$ cat config.mk
export PLATFORM = asap7
export DESIGN_NAME = hazard_ctrl_flat
export DESIGN_NICKNAME = d
export VERILOG_FILES = /design/src/rtl/hazard_pkg.sv /design/src/rtl/hazard_ctrl_if.sv /design/src/rtl/hz_sat_counter.sv /design/src/rtl/hazard_ctrl.sv /design/src/flat_wrapper.sv
export SDC_FILE = /design/constraint.sdc
export NUM_CORES = 1
export LEC_CHECK = 0
export ABC_AREA = 0
export BUFFER_PORTS_ARGS = -buffer_cell BUFx2_ASAP7_75t_R
export CAP_MARGIN = 20
export CORE_ASPECT_RATIO = 0.75
export CORE_MARGIN = 1
export CORE_UTILIZATION = 45
export CORNER = TC
export DETAILED_ROUTE_END_ITERATION = 10
export GPL_TIMING_DRIVEN = 0
export HOLD_SLACK_MARGIN = 5.0
export PLACE_DENSITY = 0.76
export SYNTH_ARGS = -nofsm -noshare
export SYNTH_HDL_FRONTEND = slang
export SYNTH_SLANG_ARGS = --single-unit
$ cat constraint.sdc
# times in ps, capacitances in fF
create_clock -name clk -period 452 [get_ports clk]
set_input_delay 67.8 -clock clk [delete_from_list [all_inputs] [get_ports clk]]
set_output_delay 67.8 -clock clk [all_outputs]
set_load 5 [all_outputs]
$ cat src/rtl/hazard_pkg.sv
// Shared types and defaults for the pipeline hazard controller: FSM states,
// the per-register control bundle and the common RUN-state decision rule.
package hazard_pkg;

  localparam int STATE_W        = 2;
  localparam int CNT_W_DEF      = 16;
  localparam int EX_TIMEOUT_DEF = 64;

  typedef enum logic [STATE_W-1:0] {
    ST_RUN      = 2'd0,
    ST_EX_WAIT  = 2'd1,
    ST_MEM_WAIT = 2'd2
  } state_t;

  typedef struct packed {
    logic pc_write;
    logic ifid_write;
    logic ifid_flush;
    logic idex_write;
    logic idex_flush;
    logic exmem_write;
    logic exmem_flush;
    logic memwb_write;
  } ctrl_t;

  localparam ctrl_t CTRL_RESET    = 8'b0010_1010;
  localparam ctrl_t CTRL_RUN      = 8'b1101_0101;
  localparam ctrl_t CTRL_HOLD     = 8'b0000_0000;
  localparam ctrl_t CTRL_BRANCH   = 8'b1111_1101;
  localparam ctrl_t CTRL_LOAD_USE = 8'b0001_1101;
  // Front end frozen, bubble pushed into MEM, older instruction retires.
  localparam ctrl_t CTRL_EX_STALL = 8'b0000_0111;

  typedef struct packed {
    ctrl_t  ctrl;
    state_t next;
    logic   ex_enter;
  } decision_t;

  // RUN rules by priority; MEM_WAIT reuses them on the cycle memory releases.
  function automatic decision_t run_rules(input logic mem_busy, input logic mc_start,
                                          input logic mc_done, input logic branch_taken,
                                          input logic load_use);
    decision_t d;
    d.ctrl     = CTRL_RUN;
    d.next     = ST_RUN;
    d.ex_enter = 1'b0;
    if (mem_busy) begin
      d.ctrl = CTRL_HOLD;
      d.next = ST_MEM_WAIT;
    end else if (mc_start && !mc_done) begin
      d.ctrl     = CTRL_EX_STALL;
      d.next     = ST_EX_WAIT;
      d.ex_enter = 1'b1;
    end else if (branch_taken) begin
      d.ctrl = CTRL_BRANCH;
    end else if (load_use) begin
      d.ctrl = CTRL_LOAD_USE;
    end
    return d;
  endfunction

endpackage

$ cat src/rtl/hazard_ctrl_if.sv
// Hazard information from the pipeline and per-register controls back to it.
interface hazard_ctrl_if #(parameter int CNT_W = 16);

  logic [4:0]       id_rs1;
  logic [4:0]       id_rs2;
  logic             id_use_rs1;
  logic             id_use_rs2;
  logic [4:0]       ex_rd;
  logic             ex_memread;
  logic             ex_branch_taken;
  logic             ex_mc_start;
  logic             ex_mc_done;
  logic             mem_busy;

  logic             pc_write;
  logic             ifid_write;
  logic             ifid_flush;
  logic             idex_write;
  logic             idex_flush;
  logic             exmem_write;
  logic             exmem_flush;
  logic             memwb_write;
  logic [CNT_W-1:0] stall_cnt;
  logic [CNT_W-1:0] flush_cnt;
  logic             ex_timeout;
  logic [1:0]       state_o;

  // Pipeline side.
  modport master (
    output id_rs1, id_rs2, id_use_rs1, id_use_rs2, ex_rd, ex_memread,
           ex_branch_taken, ex_mc_start, ex_mc_done, mem_busy,
    input  pc_write, ifid_write, ifid_flush, idex_write, idex_flush,
           exmem_write, exmem_flush, memwb_write, stall_cnt, flush_cnt,
           ex_timeout, state_o
  );

  // Hazard controller side.
  modport slave (
    input  id_rs1, id_rs2, id_use_rs1, id_use_rs2, ex_rd, ex_memread,
           ex_branch_taken, ex_mc_start, ex_mc_done, mem_busy,
    output pc_write, ifid_write, ifid_flush, idex_write, idex_flush,
           exmem_write, exmem_flush, memwb_write, stall_cnt, flush_cnt,
           ex_timeout, state_o
  );

endinterface

$ cat src/rtl/hz_sat_counter.sv
// Saturating event counter: sticks at all-ones, synchronous clear wins over increment.
module hz_sat_counter #(
  parameter int CNT_W = 16
) (
  input  logic             clk,
  input  logic             i_clear,
  input  logic             i_inc,
  output logic [CNT_W-1:0] o_count
);

  logic [CNT_W-1:0] r_count;

  // NOTE: sequential state uses non-blocking assignment so every flop samples pre-edge values.
  always_ff @(posedge clk) begin
    if (i_clear) begin
      r_count <= '0;
    end else if (i_inc && (r_count != '1)) begin
      r_count <= r_count + 1'b1;
    end
  end

  assign o_count = r_count;

endmodule

$ cat src/rtl/hazard_ctrl.sv
// Pipeline hazard controller: Mealy write/flush decode for PC, IF/ID, ID/EX,
// EX/MEM and MEM/WB, with EX/MEM wait states and stall/flush statistics.
module hazard_ctrl
  import hazard_pkg::*;
#(
  parameter int CNT_W      = CNT_W_DEF,
  parameter int EX_TIMEOUT = EX_TIMEOUT_DEF
) (
  input  logic         clk,
  input  logic         reset,
  hazard_ctrl_if.slave hz
);

  localparam logic [7:0] TIMEOUT_VAL = 8'(EX_TIMEOUT);

  state_t    r_state;
  logic [7:0] r_wait_cnt;
  logic      r_ex_timeout;

  state_t    w_next_state;
  logic [7:0] w_wait_next;
  logic      w_timeout_set;
  logic      w_load_use;
  ctrl_t     w_ctrl;
  decision_t w_run;

  // x0 is never a real producer, so a load targeting it cannot create a hazard.
  assign w_load_use = hz.ex_memread && (hz.ex_rd != 5'd0) &&
                      ((hz.id_use_rs1 && (hz.id_rs1 == hz.ex_rd)) ||
                       (hz.id_use_rs2 && (hz.id_rs2 == hz.ex_rd)));

  assign w_run = run_rules(hz.mem_busy, hz.ex_mc_start, hz.ex_mc_done,
                           hz.ex_branch_taken, w_load_use);

  // NOTE: every always_comb output gets a default first so no path infers a latch.
  always_comb begin
    w_ctrl        = CTRL_HOLD;
    w_next_state  = r_state;
    w_wait_next   = r_wait_cnt;
    w_timeout_set = 1'b0;
    case (r_state)
      ST_RUN, ST_MEM_WAIT: begin
        w_ctrl       = w_run.ctrl;
        w_next_state = w_run.next;
        if (w_run.ex_enter) w_wait_next = 8'd1;
      end
      ST_EX_WAIT: begin
        if (hz.mem_busy) begin
          w_ctrl = CTRL_HOLD;
        end else if (hz.ex_mc_done) begin
          w_ctrl       = CTRL_RUN;
          w_next_state = ST_RUN;
        end else if (r_wait_cnt == TIMEOUT_VAL) begin
          w_timeout_set = 1'b1;
          w_ctrl        = CTRL_RUN;
          w_next_state  = ST_RUN;
        end else begin
          w_ctrl      = CTRL_EX_STALL;
          w_wait_next = r_wait_cnt + 8'd1;
        end
      end
      default: begin
        w_ctrl       = CTRL_HOLD;
        w_next_state = ST_RUN;
      end
    endcase
    if (!reset) w_ctrl = CTRL_RESET;
  end

  always_ff @(posedge clk) begin
    if (!reset) begin
      r_state      <= ST_RUN;
      r_wait_cnt   <= 8'd0;
      r_ex_timeout <= 1'b0;
    end else begin
      r_state    <= w_next_state;
      r_wait_cnt <= w_wait_next;
      if (w_timeout_set) r_ex_timeout <= 1'b1;
    end
  end

  assign hz.pc_write    = w_ctrl.pc_write;
  assign hz.ifid_write  = w_ctrl.ifid_write;
  assign hz.ifid_flush  = w_ctrl.ifid_flush;
  assign hz.idex_write  = w_ctrl.idex_write;
  assign hz.idex_flush  = w_ctrl.idex_flush;
  assign hz.exmem_write = w_ctrl.exmem_write;
  assign hz.exmem_flush = w_ctrl.exmem_flush;
  assign hz.memwb_write = w_ctrl.memwb_write;
  assign hz.ex_timeout  = r_ex_timeout;
  assign hz.state_o     = r_state;

  hz_sat_counter #(.CNT_W(CNT_W)) u_stall_cnt (
    .clk     (clk),
    .i_clear (!reset),
    .i_inc   (!w_ctrl.pc_write),
    .o_count (hz.stall_cnt)
  );

  hz_sat_counter #(.CNT_W(CNT_W)) u_flush_cnt (
    .clk     (clk),
    .i_clear (!reset),
    .i_inc   (w_ctrl.ifid_flush || w_ctrl.idex_flush),
    .o_count (hz.flush_cnt)
  );

endmodule

$ cat src/flat_wrapper.sv
// flat-port wrapper written by rule: the top's interface ports become plain ports
module hazard_ctrl_flat import hazard_pkg::*;
#(
  parameter int CNT_W      = CNT_W_DEF,
  parameter int EX_TIMEOUT = EX_TIMEOUT_DEF
)
  (clk, reset, hz_id_rs1, hz_id_rs2, hz_id_use_rs1, hz_id_use_rs2, hz_ex_rd, hz_ex_memread, hz_ex_branch_taken, hz_ex_mc_start, hz_ex_mc_done, hz_mem_busy, hz_pc_write, hz_ifid_write, hz_ifid_flush, hz_idex_write, hz_idex_flush, hz_exmem_write, hz_exmem_flush, hz_memwb_write, hz_stall_cnt, hz_flush_cnt, hz_ex_timeout, hz_state_o);
  hazard_ctrl_if #(.CNT_W(CNT_W)) hz_i ();
  input  logic clk;
  input  logic reset;
  input wire logic [$bits(hz_i.id_rs1)-1:0] hz_id_rs1;
  input wire logic [$bits(hz_i.id_rs2)-1:0] hz_id_rs2;
  input wire logic [$bits(hz_i.id_use_rs1)-1:0] hz_id_use_rs1;
  input wire logic [$bits(hz_i.id_use_rs2)-1:0] hz_id_use_rs2;
  input wire logic [$bits(hz_i.ex_rd)-1:0] hz_ex_rd;
  input wire logic [$bits(hz_i.ex_memread)-1:0] hz_ex_memread;
  input wire logic [$bits(hz_i.ex_branch_taken)-1:0] hz_ex_branch_taken;
  input wire logic [$bits(hz_i.ex_mc_start)-1:0] hz_ex_mc_start;
  input wire logic [$bits(hz_i.ex_mc_done)-1:0] hz_ex_mc_done;
  input wire logic [$bits(hz_i.mem_busy)-1:0] hz_mem_busy;
  output wire logic [$bits(hz_i.pc_write)-1:0] hz_pc_write;
  output wire logic [$bits(hz_i.ifid_write)-1:0] hz_ifid_write;
  output wire logic [$bits(hz_i.ifid_flush)-1:0] hz_ifid_flush;
  output wire logic [$bits(hz_i.idex_write)-1:0] hz_idex_write;
  output wire logic [$bits(hz_i.idex_flush)-1:0] hz_idex_flush;
  output wire logic [$bits(hz_i.exmem_write)-1:0] hz_exmem_write;
  output wire logic [$bits(hz_i.exmem_flush)-1:0] hz_exmem_flush;
  output wire logic [$bits(hz_i.memwb_write)-1:0] hz_memwb_write;
  output wire logic [$bits(hz_i.stall_cnt)-1:0] hz_stall_cnt;
  output wire logic [$bits(hz_i.flush_cnt)-1:0] hz_flush_cnt;
  output wire logic [$bits(hz_i.ex_timeout)-1:0] hz_ex_timeout;
  output wire logic [$bits(hz_i.state_o)-1:0] hz_state_o;
  assign hz_i.id_rs1 = hz_id_rs1;
  assign hz_i.id_rs2 = hz_id_rs2;
  assign hz_i.id_use_rs1 = hz_id_use_rs1;
  assign hz_i.id_use_rs2 = hz_id_use_rs2;
  assign hz_i.ex_rd = hz_ex_rd;
  assign hz_i.ex_memread = hz_ex_memread;
  assign hz_i.ex_branch_taken = hz_ex_branch_taken;
  assign hz_i.ex_mc_start = hz_ex_mc_start;
  assign hz_i.ex_mc_done = hz_ex_mc_done;
  assign hz_i.mem_busy = hz_mem_busy;
  assign hz_pc_write = hz_i.pc_write;
  assign hz_ifid_write = hz_i.ifid_write;
  assign hz_ifid_flush = hz_i.ifid_flush;
  assign hz_idex_write = hz_i.idex_write;
  assign hz_idex_flush = hz_i.idex_flush;
  assign hz_exmem_write = hz_i.exmem_write;
  assign hz_exmem_flush = hz_i.exmem_flush;
  assign hz_memwb_write = hz_i.memwb_write;
  assign hz_stall_cnt = hz_i.stall_cnt;
  assign hz_flush_cnt = hz_i.flush_cnt;
  assign hz_ex_timeout = hz_i.ex_timeout;
  assign hz_state_o = hz_i.state_o;
  hazard_ctrl #(.CNT_W(CNT_W), .EX_TIMEOUT(EX_TIMEOUT)) u_core (.clk(clk), .reset(reset), .hz(hz_i));
endmodule
==> results of run 1 <==
==> sequential cells by signal, summed over array words and instances (netlist names) <==
signal                      count
u_core.u_stall_cnt.o_count     16
u_core.u_flush_cnt.o_count     16
u_core.r_wait_cnt               8
u_core.hz.ex_timeout            1
u_core.hz.state_o               2
==> cell usage in the layout, fill, tap and decap left out, drive strengths merged, types with 8 or more instances in the layout <==
cell type	Yosys	layout
AND2	12	12
AND3	27	27
AO21	24	24
BUF	14	86
DFFHQN	43	43
INV	52	54
NAND2	20	20
NOR2	14	14
OA21	9	9
OA211	11	11
OR3	10	10
OR4	11	11
XNOR2	8	8
==> layout make-up <==
cell class,instances,area (µm²),share of cell area
plain buffers,14,1.39,0.0328
multi-input cells,184,18.9,0.447
well taps,54,1.57,0.0373
repair buffers,66,4.83,0.114
clock inverters,2,0.175,0.00414
flip-flops and latches,43,12.5,0.297
clock buffers,6,0.569,0.0135
inverters,52,2.29,0.0542
==> what timing repair did <==
item,4_1_cts,5_1_grt
gates resized for setup,2,1
pin swaps,1,1
setup endpoints to repair,1,1
setup buffers,1,0
==> metal layers <==
metal | global-route usage | vias up | part of all wire
M1 | - | 1138 | -
M2 | 0.177 | 1482 | 0.42
M3 | 0.138 | 159 | 0.43
M4 | 0.0396 | 34 | 0.12
M5 | 0.0230 | 0 | 0.033
M6 | 0 | 0 | 0
M7 | 0 | - | 0
==> cell families (layout without fill, tap and decap cells) <==
kind of cell / Yosys count / after routing / share of synthesized area
and+or+nand+nor: 115 / 115 / 0.305
buffers and inverters: 66 / 140 / 0.105
AOI/OAI and AO/OA: 60 / 60 / 0.189
DFF: 43 / 43 / 0.360
xor gates and xnor gates: 9 / 9 / 0.0414
==> power groups by stage <==
| stage | Combinational [mW] | Clock (mW) | Sequential (mW) |
|---|---|---|---|
| floorplan | 0.0279 | 0 | 0.121 |
| global placement | 0.0378 | 0 | 0.121 |
| detailed placement | 0.0382 | 0 | 0.121 |
| CTS | 0.0386 | 0.0638 | 0.116 |
| global route | 0.0401 | 0.0664 | 0.116 |
| finish | 0.0385 | 0.0633 | 0.116 |
==> worst paths after layout <==
path / startpoint / to / slack, ps / cells after the start
worst max-delay path: u_core.r_wait_cnt[0] / hz_pc_write / 13 / 9
worst min-delay path: hz_mem_busy / u_core.hz.state_o[1] / 32 / 2
worst max register to register: u_core.u_flush_cnt.o_count[0] / u_core.u_flush_cnt.o_count[13] / 56 / 9
worst min register to register: u_core.u_flush_cnt.o_count[15] / u_core.u_flush_cnt.o_count[15] / 57 / 1
==> impl_metrics.ini, run 1 <==
[worst_setup_path]
cp_slowest_cell = DFFHQNx1
cp-end-kind = output pin
path_buf_inv = 4
crit_chain = BUFx3, AND4x1, AND5x2, NOR2x1, OA221x2, OR2x2, INVx2, BUFx2, BUFx2
cpPeakStageDelay_ps = 57
worstPathArrival_ps = 371
crit_fanout = 7
crit_type = reg2out
required_ps = 384
start_kind = flop
cp_top_family = simple AND/OR/NAND/NOR gates
cpMostUsedCell = BUFx2

[clock_network]
clk_pin_slew_ps = 41
clock_path_buffers = 2
insertion_delay_ps = 58
clock-sinks = 43
htree_num_levels = 2
hold_buffers = 0
numCtsBuffers = 5
cts_tree = built
root_buffer = BUFx2

[sta]
rsz0062_at_grt = no
skew_ps = 6.84
hold_viol = 0
hold_slack_ps = 32.2
relSlewSlack = 0.758
fin_tns_setup_ps = 0
tightest_slew_ps = 77.4
period_needed_ps = 439
finalMaxSlewViolations = 0
max_freq_ghz = 2.28
finalSetupViolations = 0
fin_ws_ps = 13.0
finalCritPeriodShare = 0.971

[routing]
totalWireLength_um = 726
wl_m4_um = 84
wl_m2_um = 305
via_per_inst = 6.68
drc_errors = 0
antenna_left = 0
vias = 2813
drt-initial-drc-count = 73
avgRoutedWirePerCell_um = 1.72
route.m3.wl_um = 312
firstDrtPassIters = 3

[cells_and_area]
postLayoutCoreUtil = 0.574
area_delta_synth_final_pct = 21.1
fillers = 411
stdcell_area_um2 = 42.2
fin_cells = 421
n_antenna_cell = 0
drive_gt1_frac = 0.390
fin_nets = 390

[synth]
async_flop_share = 0
ys_ff_latch = 43
syn_avg_cell_area_um2 = 0.119
syn_inst = 293
synth_top_cell_by_area = DFFHQNx1
yosys_warnings = 1
ys_top_cells_by_area = DFFHQNx1 (36%), INVx1 (6.5%), AND3x1 (6.0%), AO21x1 (6.0%), NAND2x1 (5.0%)
yosysSeqAreaShare = 0.360
synth_top_area_frac = 0.360
yosys.cell_count.top_type = INVx1
ys_types = 29
synth_commonest_cells = INVx1 (52), DFFHQNx1 (43), AND3x1 (24), AO21x1 (24), NAND2x1 (20)
syn_nets = 317
synth-main-ff-cell = DFFHQNx1
syn-cell-area_um2 = 34.9

[grt]
grt_pass1_vias = 2591
grt_pass1_wl_mm = 1.17
grt_max_degree = 15
grt_use_total = 0.0771
grt_overflow = 0

[floorplanning]
start_util = 0.474
ioPinCount = 67
die_area_um2 = 117
die_y_um = 9.62
core_um2 = 73.6
die_x_um = 12.2
rows = 27

[power]
p_sw_mw = 0.0635
irDropWorstVdd_mv = 1.68
p_total_mw = 0.218
p_sw_frac = 0.292
power.internal_mw = 0.154
powerDensity_mw_per_mm2 = 5160
seq_power_share = 0.533
p_clk_frac = 0.291
p_leak_nw = 39.8
power_frac_comb = 0.177

[placement]
hpwl_um = 568
dp_worst_setup_slack_ps = 57.7
dp.cells = 412
gp_congestion = 0.528
place.port_buffers = 65
placed_cell_area_um2 = 41.2

[worst_hold_path]
hp-class = in2reg

[outcome]
outcome = finished clean

[job]
max-cap-violations = 0
No activity file was read; power rests on OpenSTA's default activity.
==> run 2, diff against run 1 <==
--- a/config.mk
+++ b/config.mk
@@ -16,6 +16,7 @@
 export GPL_TIMING_DRIVEN = 0
 export HOLD_SLACK_MARGIN = 5.0
 export PLACE_DENSITY = 0.76
+export SLEW_MARGIN = 20
 export SYNTH_ARGS = -nofsm -noshare
 export SYNTH_HDL_FRONTEND = slang
 export SYNTH_SLANG_ARGS = --single-unit
==> constraint.sdc (replaced) <==
# times in ps, capacitances in fF
create_clock -name clk -period 540 [get_ports clk]
set_input_delay 81 -clock clk [delete_from_list [all_inputs] [get_ports clk]]
set_output_delay 81 -clock clk [all_outputs]
set_load 5 [all_outputs]
==> run 2 against run 1 <==
  * Hold slack better by 13 ps
  * Clock-buffer cell count unchanged
  * Power down 16%
  * Routed wire length down 1.2%
  * Global-route usage about the same
  * Non-clock buffer count down 1
  * Critical path type unchanged
  * Critical endpoint unchanged
  * Largest power group unchanged
==> impl_metrics.ini, run 2 (synthesis gave the netlist of run 1 again) <==
[clock_network]
clock_path_buffers = 2
clk_pin_slew_ps = 41
postCtsSetupBuffers = 0
cts_resized = 0
hold_buffers = 0
numCtsBuffers = 5
insertion_delay_ps = 59
clock-sinks = 43
root_buffer = BUFx2
cts_tree = built
htree_num_levels = 2

[placement]
dp.cells = 412
place.port_buffers = 65
gp_congestion = 0.528
hpwl_um = 568

[grt]
grt_pass1_vias = 2572
grt_overflow = 0
grt_use_total = 0.0766
grt_max_degree = 15
grt_pass1_wl_mm = 1.16

[routing]
vias = 2791
totalWireLength_um = 717
via_per_inst = 6.65
firstDrtPassIters = 3
avgRoutedWirePerCell_um = 1.71
drc_errors = 0
drt-initial-drc-count = 77
antenna_left = 0

[worst_setup_path]
worstPathArrival_ps = 390
crit_type = reg2out
crit_fanout = 7
start_kind = flop
crit_path_start = u_core.r_wait_cnt[0]
required_ps = 459
r2r_slack_ps = 144
rr_worst_depth = 9
cp-end-kind = output pin
timing.rr.end = u_core.u_flush_cnt.o_count[13]
rr_startpoint = u_core.u_flush_cnt.o_count[0]

[floorplanning]
die_area_um2 = 117
die_x_um = 12.2
core_um2 = 73.6
rows = 27
die_y_um = 9.62
start_util = 0.474
ioPinCount = 67

[cells_and_area]
fin_cells = 420
area_delta_synth_final_pct = 20.2
fin_nets = 389
regArea_um2 = 12.5
fillers = 410
drive_gt1_frac = 0.383
n_antenna_cell = 0
final_cell_mix = BUFx2 (80), INVx1 (52), DFFHQNx1 (43), AO21x1 (24), AND3x1 (24)
multiInputGateArea_um2 = 18.7
final_common_cell = BUFx2

[worst_hold_path]
holdPathEnd = u_core.hz.state_o[1]
hp-class = in2reg
holdCritStartpoint = hz_mem_busy
hold_depth = 2

[sta]
max_freq_ghz = 2.12
fin_tns_setup_ps = 0
rsz0062_at_grt = no
finalMaxSlewViolations = 0
finalCritPeriodShare = 0.872
period_needed_ps = 471
skew_ps = 7.28
tightest_slew_ps = 78.0
relSlewSlack = 0.756
hold_viol = 0
finalSetupViolations = 0

[job]
max-cap-violations = 0

[outcome]
outcome = finished clean

[power]
powerDensity_mw_per_mm2 = 4340
p_leak_nw = 39.6
p_total_mw = 0.182
irDropWorstVdd_mv = 1.41
==> run 2: routing by layer <==
| metal | vias to the layer above | wire length (µm) | track usage |
|---|---|---|---|
| M7 | - | 0 | 0 |
| M6 | 0 | 0 | 0 |
| M5 | 0 | 25 | 0.0230 |
| M4 | 34 | 87 | 0.0396 |
| M3 | 168 | 306 | 0.136 |
| M2 | 1453 | 298 | 0.177 |
| M1 | 1136 | - | - |
==> run 2: critical path, cell delays in order (launching register included) <==
cell	delay (ps)
DFFHQNx1	56
BUFx2	29
AND4x1	32
AND5x1	52
NOR2x1	22
OA221x2	44
OR2x2	30
INVx1	18
BUFx2	22
BUFx2	26
==> run 2: worst max path at each step <==
| stage | endpoint | slack (ps) |
|---|---|---|
| after detailed placement | hz_pc_write | 140 |
| after CTS | hz_pc_write | 68 |
| after global placement | hz_pc_write | 139 |
| after floorplan | hz_pc_write | 145 |
| after global routing | hz_pc_write | 54 |
| final | hz_pc_write | 69 |
==> run 2: layout make-up <==
class,instances,area share
Clock buffer,6,0.0136
Buffer,14,0.0327
Inverter,52,0.0542
Tap cell,54,0.0376
Sequential cell,43,0.299
Multi-Input combinational cell,184,0.446
Clock inverter,2,0.00417
Timing Repair Buffer,65,0.113
==> run 2: where the power goes <==
part           switching (mW)  internal (mW)
Combinational          0.0176         0.0143
Clock                  0.0339         0.0192
Sequential            0.00170         0.0954
==> run 2: per-stage QoR <==
| step | hold WS (ps) | area (µm²) | setup slack, ps | util |
|---|---|---|---|---|
| floorplan | 54.7 | 34.9 | 145 | - |
| global placement | 56.5 | 41.2 | 139 | 0.560 |
| detailed placement | 58.1 | 41.2 | 140 | 0.560 |
| CTS | 43.4 | 41.9 | 68.5 | 0.570 |
| global route | 41.4 | 41.9 | 53.8 | 0.570 |
| finish | 44.8 | 41.9 | 69.4 | 0.570 |
==> run 3, diff against run 2 <==
--- a/config.mk
+++ b/config.mk
@@ -8,6 +8,8 @@
 export ABC_AREA = 0
 export BUFFER_PORTS_ARGS = -buffer_cell BUFx2_ASAP7_75t_R
 export CAP_MARGIN = 20
+export CELL_PAD_IN_SITES_DETAIL_PLACEMENT = 1
+export CELL_PAD_IN_SITES_GLOBAL_PLACEMENT = 1
 export CORE_ASPECT_RATIO = 0.75
 export CORE_MARGIN = 1
 export CORE_UTILIZATION = 45
@@ -15,7 +17,8 @@
 export DETAILED_ROUTE_END_ITERATION = 10
 export GPL_TIMING_DRIVEN = 0
 export HOLD_SLACK_MARGIN = 5.0
-export PLACE_DENSITY = 0.76
+export PLACE_DENSITY = 0.93
+export RECOVER_POWER = 100
 export SLEW_MARGIN = 20
 export SYNTH_ARGS = -nofsm -noshare
 export SYNTH_HDL_FRONTEND = slang
==> run 3 against run 2 <==
  * Sequential power barely moved
  * Non-clock buffer count unchanged
  * Routed wire length increased by 11%
  * Critical path type unchanged
  * Critical endpoint unchanged
==> impl_metrics.ini, run 3 (synthesis gave the netlist of run 1 again) <==
[sta]
relSlewSlack = 0.765
tightest_slew_ps = 75.3
hold_viol = 0
finalSetupViolations = 0
finalCritPeriodShare = 0.875
hold_slack_ps = 47.2
rsz0062_at_grt = no
fin_tns_setup_ps = 0
period_needed_ps = 473
skew_ps = 6.01
max_freq_ghz = 2.12
finalMaxSlewViolations = 0

[cells_and_area]
n_antenna_cell = 0
postLayoutCoreUtil = 0.569
drive_gt1_frac = 0.383
stdcell_area_um2 = 41.9
final_cell_mix = BUFx2 (85), INVx1 (52), DFFHQNx1 (43), AO21x1 (24), AND3x1 (24)
fin_nets = 389
area_delta_synth_final_pct = 20.2
final_common_cell = BUFx2

[clock_network]
hold_buffers = 0
cts_tree = built
insertion_delay_ps = 57
root_buffer = BUFx2
postCtsSetupBuffers = 0
numCtsBuffers = 5
htree_num_levels = 2
cts_resized = 0
clock_path_buffers = 2
clock-sinks = 43
clk_pin_slew_ps = 39

[floorplanning]
core_um2 = 73.6
die_x_um = 12.2
start_util = 0.474
rows = 27
die_y_um = 9.62
die_area_um2 = 117
ioPinCount = 67

[worst_setup_path]
required_ps = 459
cp-end-kind = output pin
cpPeakStageDelay_ps = 57
start_kind = flop
crit_fanout = 7
crit_type = reg2out
cpMostUsedCell = BUFx2
crit_chain = BUFx2, AND4x1, AND5x1, NOR2x1, OA221x2, OR2x2, INVx1, BUFx2, BUFx2
worstPathArrival_ps = 392
cp_slowest_cell = DFFHQNx1

[routing]
wl_m2_um = 312
vias = 2854
firstDrtPassIters = 3
totalWireLength_um = 798
route.m3.wl_um = 376
antenna_left = 0
drc_errors = 0
top_layer = M5
wl_m4_um = 79
via_per_inst = 6.80
avgRoutedWirePerCell_um = 1.90
drt-initial-drc-count = 71

[outcome]
outcome = finished clean

[grt]
grt_overflow = 0
grt_max_degree = 14
grt_use_total = 0.0851
grt_pass1_vias = 2788
grt_pass1_wl_mm = 1.29

[job]
max-cap-violations = 0

[placement]
hpwl_um = 635
gp_congestion = 0.561
place.port_buffers = 65
placed_cell_area_um2 = 41.2

[power]
p_leak_nw = 39.5
powerDensity_mw_per_mm2 = 4710
irDropWorstVdd_mv = 1.71

[worst_hold_path]
hp-class = in2reg
## run 3: power by group
part	switching [mW]	total (mW)	internal (mW)	leakage, nW
sequential	0.00172	0.0971	0.0954	9.45
combinational	0.0176	0.0308	0.0132	28.6
clock	0.0322	0.0694	0.0373	1.43
total	0.0515	0.197	0.146	39.5
## run 3: metal layers
layer,vias to the layer above,track usage
M7,-,0
M6,0,0
M5,0,0.0278
M4,37,0.0301
M3,180,0.166
M2,1501,0.190
M1,1136,-
## run 3: per-stage QoR
stage          instances  total power [mW]  setup slack [ps]
2_1_floorplan        293             0.125               145
3_3_place_gp         412             0.133               140
3_5_place_dp         412             0.134               138
4_1_cts              420             0.199              68.3
5_1_grt              420             0.203              56.8
6_report             420             0.197              67.3
## run 3: layout make-up
| class | count | area [µm²] |
|---|---|---|
| Clock buffer | 8 | 1.08 |
| Multi-Input combinational cell | 184 | 18.7 |
| Tap cell | 54 | 1.57 |
| Fill cell | 587 | 31.7 |
| Sequential cell | 43 | 12.5 |
| Inverter | 52 | 2.27 |
| Timing Repair Buffer | 65 | 4.74 |
| Buffer | 14 | 1.02 |
## run 3: worst paths after layout
| path | from | to | slack, ps | cells past startpoint |
|---|---|---|---|---|
| worst max-delay path | u_core.r_wait_cnt[0] | hz_pc_write | 67 | 9 |
| worst min-delay path | hz_mem_busy | u_core.hz.state_o[1] | 47 | 2 |
| worst max register to register | u_core.u_flush_cnt.o_count[0] | u_core.u_flush_cnt.o_count[13] | 99 | 9 |
| worst min register to register | u_core.u_flush_cnt.o_count[15] | u_core.u_flush_cnt.o_count[15] | 57 | 1 |
## run 3: critical path, delay by kind of cell (launching register included)
family	cells	cell delay (ps)
buffers and inverters	4	97
AO/OA/AOI/OAI	1	44
flip-flops	1	57
AND/OR/NAND/NOR	4	136
